<file path="config.mk">
export PLATFORM = asap7
export DESIGN_NAME = uart8_rx_fifo
export DESIGN_NICKNAME = d
export VERILOG_FILES = /design/src/rtl/uart8_rx_fifo.sv
export SDC_FILE = /design/constraint.sdc
export NUM_CORES = 1
export LEC_CHECK = 0
export ABC_AREA = 1
export BUFFER_PORTS_ARGS = -buffer_cell BUFx4_ASAP7_75t_R
export CORE_MARGIN = 1
export CORE_UTILIZATION = 50
export CORNER = WC
export CTS_CLUSTER_SIZE = 40
export DETAILED_ROUTE_END_ITERATION = 10
export GPL_TIMING_DRIVEN = 0
export PLACE_DENSITY = 0.66
export SLEW_MARGIN = 20
export SYNTH_ARGS = -nofsm -noshare
export SYNTH_HDL_FRONTEND = slang
export SYNTH_SLANG_ARGS = --single-unit
</file>
<file path="constraint.sdc">
# times in ps, capacitances in fF
create_clock -name clk -period 715 [get_ports clk]
set_input_delay 35.75 -clock clk [delete_from_list [all_inputs] [get_ports clk]]
set_output_delay 35.75 -clock clk [all_outputs]
set_load 0.5 [all_outputs]
</file>
<file path="src/rtl/uart8_rx_fifo.sv">
// uart8_rx_fifo: first-word-fall-through byte buffer behind the Uart8 receiver.
// It captures a byte on each rising edge of rxDone and drops frames that carry rxErr.
// It counts dropped error frames and keeps a sticky flag for bytes lost on overflow.
module uart8_rx_fifo #(
   parameter int unsigned DEPTH      = 16,
   parameter int unsigned ADDR_WIDTH = 4
) (
   input  logic                  clk,
   input  logic                  reset,
   input  logic                  rxDone,
   input  logic                  rxErr,
   input  logic [7:0]            in,
   output logic [7:0]            out,
   output logic                  outValid,
   input  logic                  outReady,
   output logic [ADDR_WIDTH:0]   count,
   output logic                  full,
   output logic                  overflow,
   output logic [7:0]            errCount,
   input  logic                  clearFlags
);

   localparam int unsigned CW = ADDR_WIDTH + 1;
   localparam logic [CW-1:0] C_DEPTH = CW'(DEPTH);
   localparam logic [7:0]    ERR_MAX = 8'hFF;

   logic [7:0]            r_mem [DEPTH];
   logic [ADDR_WIDTH-1:0] r_wr_ptr;
   logic [ADDR_WIDTH-1:0] r_rd_ptr;
   logic [CW-1:0]         r_count;
   logic                  r_valid;
   logic                  r_full;
   logic                  r_overflow;
   logic [7:0]            r_err_count;
   logic                  r_rx_done_prev;

   logic                  w_capture;
   logic                  w_good;
   logic                  w_bad;
   logic                  w_pop;
   logic                  w_push;
   logic                  w_drop;
   logic [CW-1:0]         w_count_nxt;

   // Capture, push, pop and drop qualifiers; a pop frees a slot for a push in the same cycle.
   always_comb begin
      w_capture = rxDone & ~r_rx_done_prev;
      w_good    = w_capture & ~rxErr;
      w_bad     = w_capture & rxErr;
      w_pop     = r_valid & outReady;
      w_push    = w_good & (~r_full | w_pop);
      w_drop    = w_good & r_full & ~w_pop;
   end

   // Next occupancy; a simultaneous push and pop leaves it unchanged.
   always_comb begin
      w_count_nxt = r_count;
      if (w_push && !w_pop) begin
         w_count_nxt = r_count + CW'(1);
      end else if (w_pop && !w_push) begin
         w_count_nxt = r_count - CW'(1);
      end
   end

   // Storage write; contents need no reset because occupancy gates visibility.
   always_ff @(posedge clk) begin
      if (w_push) begin
         r_mem[r_wr_ptr] <= in;
      end
   end

   // Pointers, occupancy and the registered valid/full status.
   always_ff @(posedge clk) begin
      if (reset) begin
         r_wr_ptr <= '0;
         r_rd_ptr <= '0;
         r_count  <= '0;
         r_valid  <= 1'b0;
         r_full   <= 1'b0;
      end else begin
         if (w_push) begin
            r_wr_ptr <= r_wr_ptr + ADDR_WIDTH'(1);
         end
         if (w_pop) begin
            r_rd_ptr <= r_rd_ptr + ADDR_WIDTH'(1);
         end
         r_count <= w_count_nxt;
         r_valid <= (w_count_nxt != '0);
         r_full  <= (w_count_nxt == C_DEPTH);
      end
   end

   // Edge detector; it resets high so that an rxDone still held across reset is ignored.
   always_ff @(posedge clk) begin
      if (reset) begin
         r_rx_done_prev <= 1'b1;
      end else begin
         r_rx_done_prev <= rxDone;
      end
   end

   // Status flags; a set event in the same cycle as clearFlags takes priority.
   always_ff @(posedge clk) begin
      if (reset) begin
         r_overflow  <= 1'b0;
         r_err_count <= '0;
      end else begin
         if (w_drop) begin
            r_overflow <= 1'b1;
         end else if (clearFlags) begin
            r_overflow <= 1'b0;
         end
         if (w_bad) begin
            if (clearFlags) begin
               r_err_count <= 8'd1;
            end else if (r_err_count != ERR_MAX) begin
               r_err_count <= r_err_count + 8'd1;
            end
         end else if (clearFlags) begin
            r_err_count <= '0;
         end
      end
   end

   assign out      = r_valid ? r_mem[r_rd_ptr] : 8'h00;
   assign outValid = r_valid;
   assign count    = r_count;
   assign full     = r_full;
   assign overflow = r_overflow;
   assign errCount = r_err_count;

endmodule

</file>
<file path="asap7_excerpts/config.mk">
# Excerpt of asap7/config.mk
# A value set with ?= is a default, which the design's own settings replace.
export DONT_USE_CELLS          = *x1p*_ASAP7* *xp*_ASAP7*
export DONT_USE_CELLS          += SDF* ICG*
export PLACE_DENSITY ?= 0.60
export MIN_ROUTING_LAYER       ?= M2
export MIN_CLK_ROUTING_LAYER   ?= M4
export MAX_ROUTING_LAYER       ?= M7
</file>
<file path="asap7_excerpts/tech.lef">
# Excerpt of asap7/lef/asap7_tech_1x_201209.lef
LAYER M2
  TYPE ROUTING ;
  DIRECTION HORIZONTAL ;
  WIDTH 0.018 ;
  PITCH 0.045 0.036 ;
END M2
LAYER M3
  TYPE ROUTING ;
  DIRECTION VERTICAL ;
  PITCH 0.036 ;
  WIDTH 0.018 ;
END M3
LAYER M4
  TYPE ROUTING ;
  DIRECTION HORIZONTAL ;
  PITCH 0.048 ;
  WIDTH 0.024 ;
END M4
LAYER M5
  TYPE ROUTING ;
  DIRECTION VERTICAL ;
  PITCH 0.048 ;
  WIDTH 0.024 ;
END M5
LAYER M6
  TYPE ROUTING ;
  DIRECTION HORIZONTAL ;
  PITCH 0.064 ;
  WIDTH 0.032 ;
END M6
LAYER M7
  TYPE ROUTING ;
  DIRECTION VERTICAL ;
  PITCH 0.064 ;
  WIDTH 0.032 ;
  TYPE ROUTING ;
  DIRECTION VERTICAL ;
END M7
# Excerpt of asap7/lef/asap7sc7p5t_28_R_1x_220121a.lef
SITE asap7sc7p5t
  CLASS CORE ;
  SIZE 0.054 BY 0.270 ;
END asap7sc7p5t
</file>
<file path="asap7_excerpts/setRC.tcl">
# Excerpt of asap7/setRC.tcl
# kohm/um and fF/um, for estimates until the routed wires are extracted.
set_layer_rc -layer M2 -resistance 4.62311E-02 -capacitance 1.84542E-01
set_layer_rc -layer M3 -resistance 3.63251E-02 -capacitance 1.53955E-01
set_layer_rc -layer M4 -resistance 2.03083E-02 -capacitance 1.89434E-01
set_layer_rc -layer M5 -resistance 1.93005E-02 -capacitance 1.71593E-01
set_layer_rc -layer M6 -resistance 1.18619E-02 -capacitance 1.76146E-01
set_layer_rc -layer M7 -resistance 1.25311E-02 -capacitance 1.47030E-01
set_wire_rc -signal -resistance 3.23151E-02 -capacitance 1.73323E-01
set_wire_rc -clock -resistance 5.13971E-02 -capacitance 1.44549E-01
</file>
<file path="asap7_excerpts/cells.lib">
/* Excerpt of the cell library that the flow read, with its values unchanged. Cells: for some kinds
   of gate, the type with the most total area after synthesis of the first run. Some cells of the
   worst setup path after layout of the first run are included. Some of that path's arcs have their
   delay table, with only the index points near the path's slews and loads. Where several tables fit
   an arc's edges, the slowest sets its delay; tables that set no delay on this path are left out.
   The other tables are samples, cut to their first index points. Units and nominal conditions, the
   same in each file, are given once. Other cells, attributes and tables are omitted. */
/* asap7/lib/NLDM/asap7sc7p5t_AO_RVT_SS_nldm_211120.lib.gz */
library (asap7sc7p5t_AO_RVT_SS_nldm_211120) {
  delay_model : table_lookup;
  capacitive_load_unit (1,ff);
  leakage_power_unit : "1pW";
  time_unit : "1ps";
  voltage_unit : "1V";
  nom_temperature : 100;
  nom_voltage : 0.63;
  operating_conditions (PVT_0P63V_100C) {
    process : 1;
    temperature : 100;
    voltage : 0.63;
  }
  lu_table_template (delay_template_7x7_x1) {
    variable_1 : input_net_transition;
    variable_2 : total_output_net_capacitance;
  }
  power_lut_template (power_template_7x7_x1) {
    variable_1 : input_transition_time;
    variable_2 : total_output_net_capacitance;
  }
  cell (AO21x1_ASAP7_75t_R) {
    area : 0.08748;
    leakage_power () {
      value : 1595.57;
    }
    pin (Y) {
      direction : output;
      function : "(A1 * A2) + (B)";
      max_capacitance : 46.08;
      timing () {
        related_pin : "A1";
        timing_sense : positive_unate;
        timing_type : combinational;
        cell_fall (delay_template_7x7_x1) {
          index_1 ("10, 20, 40");
          index_2 ("0.72, 1.44, 2.88");
          values ( \
            "31.0481, 35.7188, 43.6294", \
            "33.9511, 38.566, 46.5066", \
            "39.9389, 44.5827, 52.5318" \
          );
        }
      }
      timing () {
        related_pin : "B";
        timing_sense : positive_unate;
        timing_type : combinational;
        when : "(!A1 * A2)";
        cell_fall (delay_template_7x7_x1) {
          index_1 ("10, 20, 40, 80");
          index_2 ("0.72, 1.44");
          values ( \
            "32.5565, 37.1781", \
            "34.9007, 39.5338", \
            "39.6074, 44.2429", \
            "46.4002, 51.3717" \
          );
        }
      }
      internal_power () {
        related_pin : "B";
        when : "(!A1 * !A2)";
        rise_power (power_template_7x7_x1) {
          index_1 ("5, 10, 20");
          index_2 ("0.72, 1.44, 2.88");
          values ( \
            "0.0825674, 0.085276, 0.087346", \
            "0.0801757, 0.0829891, 0.0852547", \
            "0.0757783, 0.0782676, 0.0810863" \
          );
        }
      }
    }
    pin (A1) {
      direction : input;
      capacitance : 0.514506;
    }
    pin (A2) {
      direction : input;
      capacitance : 0.528252;
    }
    pin (B) {
      direction : input;
      capacitance : 0.529141;
    }
  }
}
/* asap7/lib/NLDM/asap7sc7p5t_INVBUF_RVT_SS_nldm_220122.lib.gz */
library (asap7sc7p5t_INVBUF_RVT_SS_nldm_211120) {
  lu_table_template (delay_template_7x7_x1) {
    variable_1 : input_net_transition;
    variable_2 : total_output_net_capacitance;
  }
  cell (BUFx4_ASAP7_75t_R) {
    area : 0.10206;
    pin (Y) {
      direction : output;
      function : "A";
      max_capacitance : 184.32;
      timing () {
        related_pin : "A";
        timing_sense : positive_unate;
        timing_type : combinational;
        cell_rise (delay_template_7x7_x1) {
          index_1 ("20, 40");
          index_2 ("2.88, 5.76");
          values ( \
            "38.878, 44.8562", \
            "46.5593, 52.5005" \
          );
        }
      }
    }
    pin (A) {
      direction : input;
      capacitance : 0.511385;
    }
  }
  cell (INVx1_ASAP7_75t_R) {
    area : 0.04374;
    pin (Y) {
      direction : output;
      function : "!A";
      max_capacitance : 46.08;
      timing () {
        related_pin : "A";
        timing_sense : negative_unate;
        timing_type : combinational;
        cell_fall (delay_template_7x7_x1) {
          index_1 ("80, 160, 320");
          index_2 ("2.88, 5.76");
          values ( \
            "44.0278, 61.344", \
            "60.0924, 84.6722", \
            "82.2933, 116.631" \
          );
        }
      }
    }
    pin (A) {
      direction : input;
      capacitance : 0.578766;
    }
  }
}
/* asap7/lib/NLDM/asap7sc7p5t_SEQ_RVT_SS_nldm_220123.lib */
library (asap7sc7p5t_SEQ_RVT_SS_nldm_220123) {
  lu_table_template (delay_template_7x7) {
    variable_1 : input_net_transition;
    variable_2 : total_output_net_capacitance;
  }
  power_lut_template (passive_power_template_7x1) {
    variable_1 : input_transition_time;
  }
  cell (DFFHQNx1_ASAP7_75t_R) {
    area : 0.2916;
    leakage_power () {
      value : 3148.24;
    }
    pin (QN) {
      direction : output;
      function : "IQN";
      max_capacitance : 46.08;
      timing () {
        related_pin : "CLK";
        timing_sense : non_unate;
        timing_type : rising_edge;
        cell_rise (delay_template_7x7) {
          index_1 ("10, 20, 40, 80");
          index_2 ("2.88, 5.76, 11.52");
          values ( \
            "90.8545, 111.962, 149.964", \
            "94.5251, 115.641, 153.635", \
            "101.323, 122.435, 160.434", \
            "111.686, 132.8, 170.79" \
          );
        }
      }
    }
    pin (CLK) {
      direction : input;
      capacitance : 0.446638;
      internal_power () {
        when : "(!D * !QN)";
        fall_power (passive_power_template_7x1) {
          index_1 ("5, 10");
          values ( \
            "0.451302, 0.449199" \
          );
        }
      }
    }
    pin (D) {
      direction : input;
      capacitance : 0.524726;
    }
    ff (IQN,IQNN) {
      clocked_on : "CLK";
      next_state : "!D";
    }
  }
}
/* asap7/lib/NLDM/asap7sc7p5t_SIMPLE_RVT_SS_nldm_211120.lib.gz */
library (asap7sc7p5t_SIMPLE_RVT_SS_nldm_211120) {
  cell (NOR2x1_ASAP7_75t_R) {
    area : 0.08748;
    leakage_power () {
      value : 1352.53;
    }
    pin (Y) {
      direction : output;
      function : "(!A * !B)";
      max_capacitance : 46.08;
    }
    pin (A) {
      direction : input;
      capacitance : 0.940205;
    }
    pin (B) {
      direction : input;
      capacitance : 0.955654;
    }
  }
}
</file>
== Use of the excerpt's cells after synthesis of the first run ==
Instances and area
  DFFHQNx1: number 157, area of all instances 45.781 um2
  AO21x1: number 179, area of all instances 15.659 um2
  NOR2x1: number 145, area of all instances 12.685 um2
  INVx1: number 104, area of all instances 4.549 um2
  BUFx4: number 2, area of all instances 0.204 um2
  types not in the excerpt (25): number 318, area of all instances 34.569 um2
  all cells: number 905, area of all instances 113.447 um2

== Cell delays on the worst setup path of the routed design of the first run ==
Extracted parasitics: loads include the wires, and delays are computed at the effective capacitance, not at the whole load.
Start of the path
  path type: flip-flop to output port
  launch clock arrival: 124.1 ps
Arc by arc
  DFFHQNx1: pins CLK -> QN, edges rise -> rise, input wire delay 0.0 ps, input transition 23.4 ps, load capacitance 5.09 fF, arc delay 111.6 ps, arrival at the output 235.8 ps
  INVx1: pins A -> Y, edges rise -> fall, input wire delay 0.7 ps, input transition 91.4 ps, load capacitance 3.68 fF, arc delay 51.3 ps, arrival at the output 287.7 ps
  BUFx2: pins A -> Y, edges fall -> fall, input wire delay 0.2 ps, input transition 58.6 ps, load capacitance 8.33 fF, arc delay 63.7 ps, arrival at the output 351.7 ps
  AO21x1: pins B -> Y, edges fall -> fall, input wire delay 1.5 ps, input transition 51.9 ps, load capacitance 0.64 fF, arc delay 41.1 ps, arrival at the output 394.3 ps
  AO21x1: pins B -> Y, edges fall -> fall, input wire delay 0.0 ps, input transition 16.7 ps, load capacitance 0.55 fF, arc delay 33.0 ps, arrival at the output 427.3 ps
  AO21x1: pins A1 -> Y, edges fall -> fall, input wire delay 0.0 ps, input transition 14.2 ps, load capacitance 1.42 fF, arc delay 36.7 ps, arrival at the output 464.1 ps
  AO21x1: pins A1 -> Y, edges fall -> fall, input wire delay 0.3 ps, input transition 23.4 ps, load capacitance 1.48 fF, arc delay 39.7 ps, arrival at the output 504.1 ps
  AOI21x1: pins A2 -> Y, edges fall -> rise, input wire delay 0.2 ps, input transition 23.3 ps, load capacitance 1.55 fF, arc delay 24.8 ps, arrival at the output 529.2 ps
  BUFx4: pins A -> Y, edges rise -> rise, input wire delay 0.4 ps, input transition 35.1 ps, load capacitance 0.70 fF, arc delay 40.2 ps, arrival at the output 569.7 ps
End of the path
  arrival: 569.8 ps
  required time: 679.2 ps
  setup slack: 109.4 ps

==> out/summary.txt, run 1 <==
Outcome: complete, no violations
FMAX: 1650 MHz
Row count: 55
Cells on Worst Hold Path: 4
Gr usage total: 10.1%
Post-Syn Area: 113 um2
Final hold violation count: 0
Final ANT Viol Nets: 0
Worst-Margin Slew: 157 ps
TritonCTS clock tree: built
Initial Util: 50.9%
Largest net degree at the start of global routing: 17
Die area: 291 um2
WL/cell: 2.11 um
Minimum clock period: 606 ps
Nets: 992
Clock Latency Late Sink: 126 ps
Max incr delay on CP: 112 ps
Setup tns final: 0 ps
Clock root buffer: BUFx4
Post-CTS setup buffer count: 0
Die X: 17.1 um
Share of cells above drive strength 1: 28.1%
Worst Hold Class: in -> reg
Final HPWL DP: 1670 um
CTS buffer count: 17
CP dominant cell by count: AO21x1
Sequential fraction of the synthesis area: 40.4%
First DRT Iteration DRCs: 120
ANT cells: 0
GR Util M3: 19.4%
Most Crowded Layer GR: M2
Max_cap viols: 0
Final Max Slew Viols: 0
Vias: 7,538
DRC viols: 0
CTS Hold Bufs: 26
Post-Syn Area per Cell: 0.125 um2
Register-to-Register Path Depth: 8
Clock Tree Buf Depth: 2
Resized Gates After CTS: 0
Vias per std cell: 6.85
Number of buffers added on ports: 28
Final Hold Slack: 8.88 ps
Die H: 17.1 um
Worst VDD drop: 1740 uV
Final WL: 2320 um
Reg clk slew, reported paths: 23 ps
Critical path type: reg -> out
Overflow after GRT: 0
Fillers: 1,231
Req. time, crit path: 679 ps
Boundary Pins: 38
Pleak: 1820 nW
Yosys reg bits: 157
Area Growth Syn to Fin: 12.7%
TritonCTS Sinks: 157
Count of cell types in the netlist: 30
Syn_nets: 919
RePlAce Congestion: 0.568
Cells after Synth: 905
Worst Setup End Kind: output pin
Final Cycle Share: 84.7%
R2r setup slk: 261 ps
Layout Skew: 8.38 ps
Core box area: 223 um2
H-tree levels: 4
CP cell instances: INVx1, BUFx2, AO21x1, AO21x1, AO21x1, AO21x1, AOI21x1, BUFx4
Pre-antenna DRT Iters: 4
M2 Use GR: 25.4%
Multi-input gate area: 57.3 um2
M4 Track Usage GR: 2.52%
CP Launch Type: register
Global-route wire length before repair: 3620 um
Slowest stage cell, crit path: DFFHQNx1
Number of global-route vias before repair: 7,000
P per Cell Area: 4430 nW/um2
Synth Warn #: 1
RSZ-0062 raised after global routing: no
Worst relative slew slack: 51.0%
Crit path arrival time: 570 ps
# setup viols final: 0
Sequential cell area: 45.8 um2
Worst-path maximum fanout: 10
-- per-stage QoR --
step	instance area (um2)	worst slack, ps	utilization (%)	total power [mW]	instances
after floorplan	113	293	-	0.328	905
after global placement	120	245	53.6	0.354	1043
after detailed placement	120	246	53.6	0.354	1043
after CTS	128	111	57.4	0.568	1101
after global routing	128	89.7	57.4	0.581	1101
final	128	109	57.4	0.566	1101
-- worst max-delay path: cells and delay by family, from the launching register on --
family | cells | cell delay, ps
AOI/OAI and AO/OA | 5 | 175
buffers and inverters | 3 | 155
DFF | 1 | 112
-- cell usage in the layout (no fill, tap or decap), types with 2 or more instances in the layout --
cell type | netlist | routed
XOR2x2 | 6 | 6
INVx1 | 104 | 104
INVx2 | 7 | 7
NAND2x1 | 33 | 33
OR3x1 | 8 | 8
OA21x2 | 76 | 76
BUFx4 | 2 | 31
BUFx24 | 0 | 4
AO21x2 | 12 | 12
BUFx3 | 2 | 2
OAI21x1 | 34 | 34
BUFx12f | 2 | 2
NAND2x2 | 10 | 10
INVx3 | 0 | 3
AND3x1 | 9 | 9
AOI21x1 | 38 | 38
AO21x1 | 179 | 179
OR2x2 | 2 | 2
NOR2x2 | 2 | 2
AND3x4 | 4 | 4
BUFx4f | 0 | 2
NAND3x1 | 4 | 4
NOR2x1 | 145 | 145
BUFx10 | 0 | 17
BUFx6f | 14 | 14
DFFHQNx1 | 157 | 157
AND2x4 | 9 | 9
INVx5 | 0 | 2
AND2x2 | 10 | 10
BUFx2 | 31 | 58
-- synth_stat cells --
master,n,area share [%]
NAND2x2,10,1.3
XOR2x2,6,0.85
AND2x2,10,0.77
NAND2x1,33,2.5
AO32x1,1,0.10
BUFx6f,14,1.8
AO21x2,12,1.1
INVx2,7,0.36
AND3x2,1,0.090
BUFx2,31,2.0
BUFx3,2,0.15
NAND3x2,1,0.26
INVx11,1,0.17
OR2x2,2,0.15
NAND3x1,4,0.57
NOR2x1,145,11
OA21x2,76,6.8
NOR2x2,2,0.26
AND3x4,4,0.72
AOI21x1,38,3.9
OR3x1,8,0.62
BUFx12f,2,0.46
DFFHQNx1,157,40
OAI21x1,34,3.5
AND2x4,9,1.2
BUFx4,2,0.18
AOI211x1,1,0.15
AND3x1,9,0.69
AO21x1,179,14
INVx1,104,4.0
-- state kept, by name, summed over array words and instances (netlist names), named ones only --
signal / count
r_rd_ptr: 4
r_rx_done_prev: 1
errCount: 8
outValid: 1
full: 1
count: 5
r_wr_ptr: 4
r_mem: 128
overflow: 1
-- logic make-up (layout without fill, tap and decap cells) --
family	after synthesis	in the layout	share of synthesized area (%)
AND/OR/NAND/NOR	238	238	20.3
XOR/XNOR	6	6	0.848
AO/OA/AOI/OAI	341	341	29.4
flip-flops	157	157	40.4
buffers and inverters	163	249	9.12
-- final cells by class --
| type | count | share of cell area, % |
|---|---|---|
| multi-input cells | 585 | 44.8 |
| flip-flops and latches | 157 | 35.8 |
| clock buffers | 25 | 4.40 |
| plain buffers | 51 | 4.07 |
| inverters | 112 | 4.02 |
| repair buffers | 54 | 3.72 |
| well taps | 110 | 2.51 |
| clock inverters | 7 | 0.673 |
-- layer usage --
metal  wire length (um)  up-vias
M7                    0        -
M6                    0        0
M5                   43        0
M4                  189       48
M3                 1080      325
M2                 1010     4085
M1                    -     3080
-- power by group --
part	switching (mW)	internal (mW)
logic	0.0647	0.0592
registers	0.00561	0.218
clock network	0.0823	0.135
-- worst paths after layout --
path,startpoint,to
max,register,out[2]
min,rxErr,r_wr_ptr[0]
max reg2reg,outValid,r_mem[15][6]
min reg2reg,r_rd_ptr[3],register
(Power assumes the default switching activity.)
==> run 2: changes to the inputs <==
--- a/config.mk
+++ b/config.mk
@@ -5,7 +5,7 @@
 export SDC_FILE = /design/constraint.sdc
 export NUM_CORES = 1
 export LEC_CHECK = 0
-export ABC_AREA = 1
+export ABC_AREA = 0
 export BUFFER_PORTS_ARGS = -buffer_cell BUFx4_ASAP7_75t_R
 export CORE_MARGIN = 1
 export CORE_UTILIZATION = 50
==> constraint.sdc (replaced) <==
# times in ps, capacitances in fF
create_clock -name clk -period 620 [get_ports clk]
set_input_delay 31 -clock clk [delete_from_list [all_inputs] [get_ports clk]]
set_output_delay 31 -clock clk [all_outputs]
set_load 0.5 [all_outputs]
==> out/summary.txt, run 2 <==
Outcome: complete, no violations
Gr usage total: 11.1% (+0.91 points)
Max incr delay on CP: 93 ps (-18 ps)
M3 WL: 1310 um (+22%)
Share of cells above drive strength 1: 44.1% (+16 points)
RSZ-0062 raised after global routing: no
Cells after Synth: 858 (-5.2%)
Die area: 289 um2 (-0.60%)
CTS buffer count: 17 (unchanged)
Asr flop ratio synth: 0% (unchanged)
Final Hold Slack: 6.39 ps (-2.49 ps)
Initial Util: 50.7% (-0.16 points)
Number of buffers added on ports: 37 (+32%)
Main synth FF type: DFFHQNx1
Tot Pwr: 0.639 mW (+13%)
Final Max Slew Viols: 0 (unchanged)
Synth Warn #: 1 (unchanged)
Clock root buffer: BUFx4
Yosys reg bits: 157 (unchanged)
Number of global-route vias before repair: 7,351 (+5.0%)
Crit path arrival time: 577 ps (+8 ps)
Clock Tree Buf Depth: 2 (unchanged)
TritonCTS clock tree: built
Sequential fraction of the synthesis area: 40.6% (+0.28 points)
Area Growth Syn to Fin: 13.9%
Vias: 8,040 (+6.7%)
Most flops, register: r_mem
WL/cell: 2.44 um (+16%)
P per Cell Area: 4980 nW/um2 (+12%)
Setup tns final: 0 ps (unchanged)
Syn_nets: 872 (-5.1%)
Final HPWL DP: 1860 um (+11%)
Pleak: 1940 nW (+6.6%)
Global-route wire length before repair: 3920 um (+8.1%)
Routed length on M2: 1020 um (+0.40%)
Pre-antenna DRT Iters: 4 (unchanged)
Commonest non-fill, non-tap cell in the layout: NAND2x1
M4 Wirelength: 216 um (+14%)
Reg clk slew, reported paths: 25 ps (about the same)
Critical path type: reg -> out
Final hold violation count: 0 (unchanged)
Adder-Cell Fraction of Synth Area: 0% (unchanged)
Max_cap viols: 0 (unchanged)
Final Cycle Share: 98.1%
Boundary Pins: 38 (unchanged)
Top-count cell post-synth: NAND2x1
Xor/xnor share of the synthesized area: 0.712% (-0.14 points)
Worst VDD drop: 1930 uV (+11%)
# setup viols final: 0 (unchanged)
Largest register FFs: 128 (unchanged)
DRC viols: 0 (unchanged)
Commonest cells in the netlist: NAND2x1 (167), DFFHQNx1 (157), OA21x2 (141), INVx1 (57), AO21x1 (39)
Minimum clock period: 608 ps
Most area-consuming cells after synthesis: DFFHQNx1 (41%), NAND2x1 (13%), OA21x2 (13%)
Worst Setup End Kind: output pin
FMAX: 1640 MHz
Req. time, crit path: 589 ps (-90 ps)
Worst-path maximum fanout: 10 (unchanged)
CP Launch Type: register
Final ANT Viol Nets: 0 (unchanged)
Largest family of logic cells by synthesized area: compound AO/OA/AOI/OAI gates
Layout Skew: 8.61 ps (+0.228 ps)
Delay-heaviest family, CP: buffers and inverters
Nets: 959 (-3.3%)
Clock Latency Late Sink: 125 ps (about the same)
Worst Hold Class: in -> reg
Die H: 17.0 um (-0.30%)
Post-synth top area share: 40.6% (+0.28 points)
Worst-Margin Slew: 105 ps (-51.9 ps)
CP cell instances: BUFx6f, BUFx4f, BUFx3, OA211x2, OR3x1, AO33x2, BUFx4
Post-Syn Area per Cell: 0.131 um2 (+4.8%)
Compound-Gate Fraction of Synth Area: 24.3% (-5.1 points)
Largest net degree at the start of global routing: 17 (unchanged)
Worst relative slew slack: 67.3% (+16 points)
Overflow after GRT: 0 (unchanged)
Vias per std cell: 7.54 (+10%)
Core box area: 222 um2 (-0.36%)
Final WL: 2600 um (+12%)
Most frequent cells in the layout: NAND2x1 (167), DFFHQNx1 (156), OA21x2 (141)
Row count: 55 (unchanged)
Worst Path Buf+Inv: 4 (+1)
ANT cells: 0 (unchanged)
TritonCTS Sinks: 157 (unchanged)
First DRT Iteration DRCs: 177 (+48%)
Count of cell types in the netlist: 37 (+23%)
Cell accounting for the most synthesized area: DFFHQNx1
Max layer used: M5
RePlAce Congestion: 0.630 (+11%)
Post-Syn Area: 113 um2 (-0.68%)
H-tree levels: 4 (unchanged)
Die X: 17.0 um (-0.30%)
Simple-Gate Fraction of Synth Area: 24.1% (+3.8 points)
Slowest stage cell, crit path: DFFHQNx1
-- run 2: worst register-to-register path: cells and delay by family, from the launching register on --
| family | cells | stage delay (ps) |
|---|---|---|
| AND/OR/NAND/NOR | 3 | 118 |
| buffers and inverters | 4 | 179 |
| flip-flops | 1 | 75 |
| AO/OA/AOI/OAI | 1 | 34 |
-- run 2: area by class of cell --
| class | instances | area (um2) |
|---|---|---|
| Fill cell | 1162 | 93.7 |
| Buffer | 75 | 8.78 |
| Sequential cell | 157 | 45.8 |
| Tap cell | 110 | 3.21 |
| Timing Repair Buffer | 68 | 6.04 |
| Inverter | 63 | 2.87 |
| Multi-Input combinational cell | 563 | 55.3 |
| Clock inverter | 3 | 0.510 |
| Clock buffer | 28 | 5.83 |
-- run 2: kinds of logic (layout without fill, tap and decap cells) --
group                     after synthesis  in the layout
AOI/OAI and AO/OA                     259            259
buffers and inverters                 138            237
and+or+nand+nor                       299            299
DFF                                   157            157
xor gates and xnor gates                5              5
-- run 2: final timing paths --
kind	start	to	slack [ps]	cells past startpoint
worst min-delay path	in[6]	r_mem[7][6]	6	4
worst max-delay path	register	out[2]	12	7
worst min register to register	r_mem[2][4]	r_mem[2][4]	97	2
worst max register to register	r_wr_ptr[0]	r_mem[3][6]	193	8
-- run 2: what timing repair did --
item | CTS | global route
setup buffers | 0 | 1
endpoints found under the hold margin | 63 | 3
hold buffers | 27 | 3
resized for setup | 2 | 4
endpoints found under the setup margin | 8 | 6
-- run 2: metrics by stage --
stage          instance area (um2)  cells  setup slack [ps]  utilization, %
3_5_place_dp                   120   1005               101            53.9
4_1_cts                        128   1063           0.00322            57.6
5_1_grt                        128   1067             0.901            57.8
3_3_place_gp                   120   1005               111            53.9
2_1_floorplan                  113    858               227               -
6_report                       128   1067              11.5            57.8
-- run 2: routing by layer --
| metal | GRT usage [%] | vias up |
|---|---|---|
| M7 | 0 | - |
| M6 | 0 | 0 |
| M5 | 2.41 | 0 |
| M4 | 2.06 | 58 |
| M3 | 23.2 | 445 |
| M2 | 25.8 | 4469 |
| M1 | - | 3068 |
-- run 2: report_power, final --
group	leakage, nW	internal (mW)	switching [mW]	total (mW)
Combinational	1320	0.0699	0.0599	0.131
Clock	126	0.156	0.0906	0.247
Sequential	490	0.253	0.00782	0.261
Total	1940	0.479	0.158	0.639
==> run 3: changes to the inputs <==
--- a/config.mk
+++ b/config.mk
@@ -7,13 +7,14 @@
 export LEC_CHECK = 0
 export ABC_AREA = 0
 export BUFFER_PORTS_ARGS = -buffer_cell BUFx4_ASAP7_75t_R
+export CORE_ASPECT_RATIO = 0.6
 export CORE_MARGIN = 1
-export CORE_UTILIZATION = 50
+export CORE_UTILIZATION = 35
 export CORNER = WC
 export CTS_CLUSTER_SIZE = 40
 export DETAILED_ROUTE_END_ITERATION = 10
 export GPL_TIMING_DRIVEN = 0
-export PLACE_DENSITY = 0.66
+export PLACE_DENSITY = 0.5
 export SLEW_MARGIN = 20
 export SYNTH_ARGS = -nofsm -noshare
 export SYNTH_HDL_FRONTEND = slang
==> constraint.sdc (replaced) <==
# times in ps, capacitances in fF
create_clock -name clk -period 560 [get_ports clk]
set_input_delay 28 -clock clk [delete_from_list [all_inputs] [get_ports clk]]
set_output_delay 28 -clock clk [all_outputs]
set_load 0.5 [all_outputs]
==> out/summary.txt, run 3 (same netlist as run 2, synthesis figures left out) <==
Outcome: finished, violations left
Violated checks: negative setup slack
First DRT Iteration DRCs: 125 (-29%)
Worst-Margin Slew: 125 ps (+20.5 ps)
Pleak: 2040 nW (+5.6%)
RePlAce Congestion: 0.577 (-8.4%)
Reg clk slew, reported paths: 19 ps (-6 ps)
Multi-input gate area: 55.4 um2 (+0.11%)
Max_cap viols: 0 (unchanged)
FMAX: 1760 MHz
CP cell instances: BUFx6f, BUFx12f, BUFx12f, OA211x2, OR3x1, AO33x2, BUFx6f
RSZ-0062 raised after global routing: yes
Row count: 51 (-7.3%)
Core box area: 318 um2 (+43%)
Number of buffers added on ports: 37 (unchanged)
Commonest non-fill, non-tap cell in the layout: NAND2x1
Final instance area: 131 um2 (+2.4%)
Crit path arrival time: 541 ps (-37 ps)
Final WS setup: -8.50 ps (-20.0 ps)
CTS buffer count: 17 (unchanged)
Global-route wire length before repair: 4180 um (+6.6%)
Die X: 25.2 um (+48%)
Vias per std cell: 7.55 (+0.25%)
H-tree levels: 4 (unchanged)
R2r setup slk: 122 ps (-71 ps)
Initial Util: 35.4% (-15 points)
P per Cell Area: 5850 nW/um2 (+18%)
Worst Hold Class: in -> reg
Final WL: 2880 um (+11%)
Clock Tree Buf Depth: 2 (unchanged)
Minimum clock period: 568 ps
# setup viols final: 6 (+6)
Layout Skew: 8.08 ps (-0.528 ps)
Fillers: 1,609 (+38%)
RR Startpoint: outValid
Worst VDD drop: 2300 uV (+19%)
Clock Latency Late Sink: 114 ps (-11 ps)
Most frequent cells in the layout: NAND2x1 (167), DFFHQNx1 (156), OA21x2 (141)
Critical path endpoint: out[1]
Final Max Slew Viols: 0 (unchanged)
Final Hold Slack: 3.82 ps (-2.58 ps)
Most flops, register: r_mem
DRC viols: 0 (unchanged)
Die area: 400 um2 (+38%)
Register-to-Register Path Depth: 8 (unchanged)
Nets: 962 (+0.31%)
Vias: 8,007 (-0.41%)
Critical path type: reg -> out
Worst relative slew slack: 60.8% (-6.4 points)
Largest net degree at the start of global routing: 17 (unchanged)
Pre-antenna DRT Iters: 4 (unchanged)
Largest register FFs: 128 (unchanged)
WL/cell: 2.71 um (+11%)
CP Launch Type: register
Post-placement cell area: 119 um2 (-0.19%)
Final Cycle Share: 102%
Die H: 15.9 um (-6.5%)
ANT cells: 0 (unchanged)
Max incr delay on CP: 99 ps (+5 ps)
Gr usage total: 8.84% (-2.2 points)
Area Growth Syn to Fin: 16.6%
TritonCTS Sinks: 157 (unchanged)
Final ANT Viol Nets: 0 (unchanged)
Boundary Pins: 38 (unchanged)
Clock root buffer: BUFx8
Worst Setup End Kind: output pin
TritonCTS clock tree: built
Worst-path maximum fanout: 7 (-3)
Worst R2R End: r_mem[13][6]
Sequential cell area: 45.8 um2 (unchanged)
Final hold violation count: 0 (unchanged)
Share of cells above drive strength 1: 44.2% (+0.058 points)
Final HPWL DP: 2070 um (+12%)
Overflow after GRT: 0 (unchanged)
Slowest stage cell, crit path: DFFHQNx1
Req. time, crit path: 532 ps (-57 ps)
Number of global-route vias before repair: 6,964 (-5.3%)
==> run 3: changes by cell type in the layout (fill, tap and decap cells not counted), sizes merged <==
cell / previous run / this run
BUF: 171 / 172
CKINVDC: 1 / 0
INV: 65 / 66
==> run 3: timing repair <==
item | in CTS | in global routing
hold endpoints to repair | 58 | 2
pin swaps | 9 | 6
hold buffers | 22 | 1
resized for setup | 49 | 11
setup endpoints to repair | 8 | 8
setup buffers | 9 | 3
gates cloned | 2 | 1
==> run 3: layer usage <==
metal | wire length, um | GRT usage [%]
M2 | 1500 | 25.1
M3 | 1130 | 14.1
M4 | 189 | 2.57
M5 | 52 | 1.55
M6 | 0 | 0
M7 | 0 | 0
==> run 3: per-stage QoR <==
stage / setup WS, ps / total power, mW / util (%) / setup TNS [ps] / cells
floorplan: 167 / 0.400 / - / 0 / 858
global placement: 27.7 / 0.440 / 37.5 / 0 / 997
detailed placement: 18.8 / 0.440 / 37.5 / 0 / 997
CTS: -21.3 / 0.769 / 41.1 / -94.8 / 1058
global route: -20.2 / 0.788 / 41.3 / -133 / 1060
finish: -8.50 / 0.769 / 41.3 / -29.5 / 1060
==> run 3: worst min-delay path by stage <==
stage | start | end | depth (start not counted)
floorplan | reset | r_wr_ptr[3] | 1
global placement | reset | r_wr_ptr[3] | 2
detailed placement | reset | r_wr_ptr[3] | 2
CTS | in[0] | r_mem[6][0] | 3
global route | in[6] | r_mem[9][6] | 3
finish | in[6] | r_mem[9][6] | 3
==> run 3: layout make-up <==
class / count / area share, %
Timing Repair Buffer: 75 / 5.67
Inverter: 63 / 2.20
Clock inverter: 3 / 0.166
Sequential cell: 157 / 34.9
Tap cell: 102 / 2.26
Clock buffer: 26 / 5.25
Multi-Input combinational cell: 563 / 42.2
Buffer: 71 / 7.43
==> run 3: where the power goes <==
| part | switching, mW | internal, mW |
|---|---|---|
| Sequential | 0.00879 | 0.281 |
| Combinational | 0.0706 | 0.0917 |
| Clock | 0.110 | 0.204 |
| Total | 0.190 | 0.577 |
==> run 3: worst max-delay path, delay by kind of cell, from the launching register on <==
kind	cells	cell delay [ps]
and+or+nand+nor	1	58
DFF	1	99
AOI/OAI and AO/OA	2	122
buffers and inverters	4	141
